## src/rtl/ahb_default_slave_v2.sv

```systemverilog
// ============================================================================
// ahb_default_slave_v2 : AHB-Lite default slave with wait states, ERROR or
//                        RAZ/WI response, and a sticky first-error log.
// Revision: 1.0
// ============================================================================
`timescale 1ns/1ps
`default_nettype none

module ahb_default_slave_v2 #(
  parameter int                    ADDR_WIDTH    = 32,
  parameter int                    DATA_WIDTH    = 32,
  parameter int                    WAIT_STATES   = 0,
  parameter int                    RESP_MODE     = 0,
  parameter logic [DATA_WIDTH-1:0] RDATA_PATTERN = '0,
  parameter int                    CNT_WIDTH     = 16
) (
  input  logic                  HCLK,
  input  logic                  HRESET,
  input  logic                  HSEL,
  input  logic [ADDR_WIDTH-1:0] HADDR,
  input  logic [1:0]            HTRANS,
  input  logic                  HWRITE,
  input  logic [2:0]            HSIZE,
  input  logic                  HREADY,
  input  logic [DATA_WIDTH-1:0] HWDATA,
  output logic [DATA_WIDTH-1:0] HRDATA,
  output logic                  HREADYOUT,
  output logic [1:0]            HRESP,
  input  logic                  err_clear,
  output logic                  err_valid,
  output logic [ADDR_WIDTH-1:0] err_addr,
  output logic                  err_write,
  output logic [2:0]            err_size,
  output logic [CNT_WIDTH-1:0]  err_count
);

  localparam int WCW = (WAIT_STATES > 0) ? $clog2(WAIT_STATES + 1) : 1;
  localparam logic [WCW-1:0] WAIT_LOAD = (WAIT_STATES > 0) ? WCW'(WAIT_STATES - 1) : '0;

  typedef enum logic [2:0] {
    S_IDLE = 3'd0,
    S_WAIT = 3'd1,
    S_ERR1 = 3'd2,
    S_ERR2 = 3'd3,
    S_DONE = 3'd4
  } state_t;

  state_t                  state_q, state_d;
  logic [WCW-1:0]          wcnt_q, wcnt_d;
  logic                    write_q, write_d;
  logic                    hreadyout_q, hreadyout_d;
  logic [1:0]              hresp_q, hresp_d;
  logic [DATA_WIDTH-1:0]   hrdata_q, hrdata_d;
  logic                    err_valid_q, err_valid_d;
  logic [ADDR_WIDTH-1:0]   err_addr_q, err_addr_d;
  logic                    err_write_q, err_write_d;
  logic [2:0]              err_size_q, err_size_d;
  logic [CNT_WIDTH-1:0]    err_count_q, err_count_d;
  logic                    can_accept;
  logic                    accept;
  state_t                  resp_state;

  // Write data and the SEQ/NONSEQ distinction carry no meaning here.
  logic unused_inputs;
  assign unused_inputs = ^{HWDATA, HTRANS[0]};

  always_comb begin
    resp_state  = (RESP_MODE != 0) ? S_DONE : S_ERR1;
    can_accept  = (state_q == S_IDLE) || (state_q == S_ERR2) || (state_q == S_DONE);
    accept      = HSEL & HTRANS[1] & HREADY & can_accept;

    state_d = state_q;
    wcnt_d  = wcnt_q;
    write_d = write_q;
    case (state_q)
      S_WAIT: begin
        if (wcnt_q == '0) state_d = resp_state;
        else              wcnt_d  = wcnt_q - 1'b1;
      end
      S_ERR1: state_d = S_ERR2;
      default: begin
        if (accept) begin
          write_d = HWRITE;
          if (WAIT_STATES > 0) begin
            state_d = S_WAIT;
            wcnt_d  = WAIT_LOAD;
          end else begin
            state_d = resp_state;
          end
        end else begin
          state_d = S_IDLE;
        end
      end
    endcase

    // Bus outputs are registered copies decoded from the next state.
    hreadyout_d = !((state_d == S_WAIT) || (state_d == S_ERR1));
    hresp_d     = ((state_d == S_ERR1) || (state_d == S_ERR2)) ? 2'b01 : 2'b00;
    hrdata_d    = ((state_d == S_DONE) && !write_d) ? RDATA_PATTERN : '0;

    err_valid_d = err_valid_q;
    err_addr_d  = err_addr_q;
    err_write_d = err_write_q;
    err_size_d  = err_size_q;
    err_count_d = err_count_q;
    if (err_clear) begin
      err_valid_d = 1'b0;
      err_addr_d  = '0;
      err_write_d = 1'b0;
      err_size_d  = '0;
      err_count_d = '0;
    end
    if (accept) begin
      if (!err_valid_d) begin
        err_valid_d = 1'b1;
        err_addr_d  = HADDR;
        err_write_d = HWRITE;
        err_size_d  = HSIZE;
      end
      if (!(&err_count_d)) err_count_d = err_count_d + 1'b1;
    end
  end

  always_ff @(posedge HCLK) begin
    if (HRESET) begin
      state_q     <= S_IDLE;
      wcnt_q      <= '0;
      write_q     <= 1'b0;
      hreadyout_q <= 1'b1;
      hresp_q     <= 2'b00;
      hrdata_q    <= '0;
      err_valid_q <= 1'b0;
      err_addr_q  <= '0;
      err_write_q <= 1'b0;
      err_size_q  <= '0;
      err_count_q <= '0;
    end else begin
      state_q     <= state_d;
      wcnt_q      <= wcnt_d;
      write_q     <= write_d;
      hreadyout_q <= hreadyout_d;
      hresp_q     <= hresp_d;
      hrdata_q    <= hrdata_d;
      err_valid_q <= err_valid_d;
      err_addr_q  <= err_addr_d;
      err_write_q <= err_write_d;
      err_size_q  <= err_size_d;
      err_count_q <= err_count_d;
    end
  end

  assign HREADYOUT = hreadyout_q;
  assign HRESP     = hresp_q;
  assign HRDATA    = hrdata_q;
  assign err_valid = err_valid_q;
  assign err_addr  = err_addr_q;
  assign err_write = err_write_q;
  assign err_size  = err_size_q;
  assign err_count = err_count_q;

endmodule

`default_nettype wire

```

## config.mk

```make
export PLATFORM = ihp-sg13g2
export DESIGN_NAME = ahb_default_slave_v2
export DESIGN_NICKNAME = d
export VERILOG_FILES = /design/src/rtl/ahb_default_slave_v2.sv
export SDC_FILE = /design/constraint.sdc
export NUM_CORES = 1
export LEC_CHECK = 0
export ABC_AREA = 1
export BUFFER_PORTS_ARGS = -buffer_cell sg13g2_buf_2
export CAP_MARGIN = 20
export CORE_MARGIN = 20
export CORE_UTILIZATION = 43
export CTS_CLUSTER_DIAMETER = 120
export CTS_CLUSTER_SIZE = 6
export DETAILED_ROUTE_END_ITERATION = 16
export PLACE_DENSITY = 0.79
export REMOVE_ABC_BUFFERS = 1
export SLEW_MARGIN = 15
export SYNTH_ARGS = -nofsm -noshare
export SYNTH_HDL_FRONTEND = slang
export SYNTH_SLANG_ARGS = --single-unit
```

## constraint.sdc

```tcl
create_clock -name HCLK -period 1.24 [get_ports HCLK]
set_clock_uncertainty 0.15 [all_clocks]
set_input_delay 0.248 -clock HCLK [delete_from_list [all_inputs] [get_ports HCLK]]
set_output_delay 0.248 -clock HCLK [all_outputs]
set_load 0.01 [all_outputs]
```

==> results.yml <==
sta:
  drv_fanout: 0
  maxSlewViolCount: 0
  whs_ps: 64.6
  fmax_ghz: 0.781
  fin_crit_ps: 1280
  finalWorstSetupSlack_ps: -40.7
  max-slew-margin-rel_pct: 89.3
  hold_violations: 0
  finalSetupViolations: 15
  grt_setup_unrepaired: "true"
  fin_crit_sh_pct: 103
  setup_tns_ps: -231
  worst_pin_slew_ps: 269
run_status:
  violations: "negative setup slack"
  outcome: "finished with violations"
floorplan:
  core_area_um2: 11500
  rows: 28
  dieArea_um2: 22300
  tap_cells: 0
  die_w_um: 149
  die_h_um: 149
  start_util_pct: 44.6
  ios: 163
yosys:
  ys_ff_latch: 56
  synthCells: 327
  synth.largest_area_cell: "dfrbpq_1"
  synth.avg_cell_area_um2: 15.7
  synth_top_area_share_pct: 53.3
  netlist_area_um2: 5150
  ys_types: 28
  synth-seq-area-share_pct: 53.3
  synth_warnings: 1
  yosys-top-cells-area: "dfrbpq_1, a21oi_1, o21ai_1"
worst_setup_path:
  crit_cells: 7
  path_delay_family: "simple AND/OR/NAND/NOR gates"
  rrSetupSlack_ps: -40
  cp.arrival_ps: 1240
  worst-path-max-fanout: 4
  worstSetupStartpointType: "register"
  startpoint: "state_q[1]"
  r2r-start: "state_q[1]"
  crit_buf_inv: 1
  cp_cell_sequence: "xnor2_1 > nand3_1 > nor3_2 > buf_1 > a22oi_1 > nand2b_1 > a21oi_2"
  critPathRequiredTime_ps: 1200
  ff2ff_path_depth: 7
  critPathKind: "reg2reg"
  r2r-end: "err_count[7]"
  critPathCaptureType: "register"
  slowest_stage: "dfrbpq_2"
  endpoint: "err_count[7]"
  max_stage_delay_ps: 200
final_layout:
  diodes: 0
  final_util_pct: 64.9
  drive_gt1_share_pct: 33.0
  mostFrequentLayoutCells: "buf_2, tiehi, buf_1"
  mostFrequentLayoutCell: "buf_2"
  synthToLayoutAreaGrowth_pct: 45.3
  layout.nets: 625
pwr:
  pwr-share-seq_pct: 71.5
  p_int_uw: 2940
  power.leakage_uw: 0.303
  power.density_nw_per_um2: 472
  p_sw_uw: 591
  p_clk_share_pct: 18.1
  p_sw_share_pct: 16.7
  vdd_drop_max_mv: 4.20
  pwr-share-comb_pct: 10.4
clock_tree:
  cts_made_buffers: 9
  cts_buffer_depth: 2
  clockRootBuffer: "buf_4"
  clk_latency_ps: 230
  tritoncts: "built"
  path_clk_slew_ps: 50
  cts_sinks: 56
  holdBufCountCts: 0
  htreeDepth: 3
place:
  portBuffers: 96
  place_worst_setup_slack_ps: -248
  place.gp.congestion: 0.516
  dp_hpwl_um: 9720
detailed_routing:
  via_per_inst: 4.74
  drc: 0
  detail-route-antenna-nets: 0
  wl_per_cell_um: 22.3
  via_count: 2597
  firstDrtPassIters: 4
  drt_iter0_drc: 128
  finalWirelength_um: 12200
run:
  cap_violations: 0
min_path:
  hp-class: "in2reg"
global_route:
  grtUsageTotal_pct: 7.23
  antenna_found_initial: 0
  grt_max_degree: 9
  grt_pass1_wl_um: 18000
  grt.overflow.total: 0
  grt_pass1_vias: 2650
how the worst min path moves through the flow:
stage                 start            to  slack (ps)  cells after the start
3_5_place_dp    err_addr[0]   err_addr[0]         160                      2
2_1_floorplan        HRESET  err_count[0]         150                      1
3_3_place_gp   err_addr[26]  err_addr[26]         160                      2
4_1_cts            HADDR[1]   err_addr[1]          50                      3
6_report          HADDR[29]  err_addr[29]          60                      3
5_1_grt           HADDR[30]  err_addr[30]          40                      3
flip-flops by register name, indices dropped and copies added (netlist names):
signal / flops
err_valid: 1
err_addr: 32
err_count: 16
err_size: 3
HREADYOUT: 1
err_write: 1
state_q: 2
synthesized netlist by cell type:
master / n
dfrbpq_1: 56
buf_1: 46
a21oi_1: 45
nor2_1: 44
o21ai_1: 42
nand2_1: 16
inv_1: 13
a21oi_2: 9
nand2_2: 7
nand2b_1: 7
nand3_1: 7
xnor2_1: 6
buf_2: 4
nor2_2: 4
nor2b_2: 4
inv_2: 3
a22oi_1: 2
nor3_2: 2
buf_16: 1
buf_4: 1
inv_8: 1
nand4_1: 1
nor2b_1: 1
nor3_1: 1
nor4_1: 1
tiehi: 1
tielo: 1
xor2_1: 1
power by group through the flow:
stage | Combinational, uW | Clock, uW | Sequential [uW]
after floorplan | 128 | 0 | 2570
after global placement | 308 | 0 | 2560
after detailed placement | 314 | 0 | 2560
after CTS | 342 | 672 | 2520
after global routing | 405 | 729 | 2520
final | 366 | 639 | 2530
stage by stage:
step,instance area [um2],cells,total power [uW]
floorplan,5350,362,2700
global placement,6850,524,2860
detailed placement,6850,524,2870
CTS,7350,551,3530
global route,7480,548,3660
finish,7480,548,3530
metal layers:
metal   wire, um  global-route usage [%]  vias up
Metal3      5490                    11.4       19
Metal5         0                       0        -
Metal1         -                       -     1448
Metal2      6640                    18.3     1130
Metal4        75                       0        0
cell families (layout without fill, tap and decap cells):
logic type	after synthesis	count (layout)	synth area share [%]
AO/OA/AOI/OAI	98	98	18.3
XOR/XNOR	7	7	1.97
buffers and inverters	69	203	10.5
flip-flops	56	56	53.3
other	2	89	0.282
AND/OR/NAND/NOR	95	95	15.7
tightest hold or removal path, stage by stage:
cell and delay, ps:
buf_2 60, o21ai_1 90, nor2_1 30
repair_timing:
item,4_1_cts,5_1_grt
pin swaps,11,23
resized for setup,27,23
setup buffers,18,1
endpoints found under the setup margin,45,52
final cells by class:
class | count | area (um2)
Clock buffer | 9 | 131
Sequential cell | 56 | 2750
Tie cell | 89 | 646
Fill cell | 581 | 4050
Timing Repair Buffer | 177 | 1900
Multi-Input combinational cell | 200 | 1940
Inverter | 17 | 116
No activity file was read; power rests on OpenSTA's default activity.
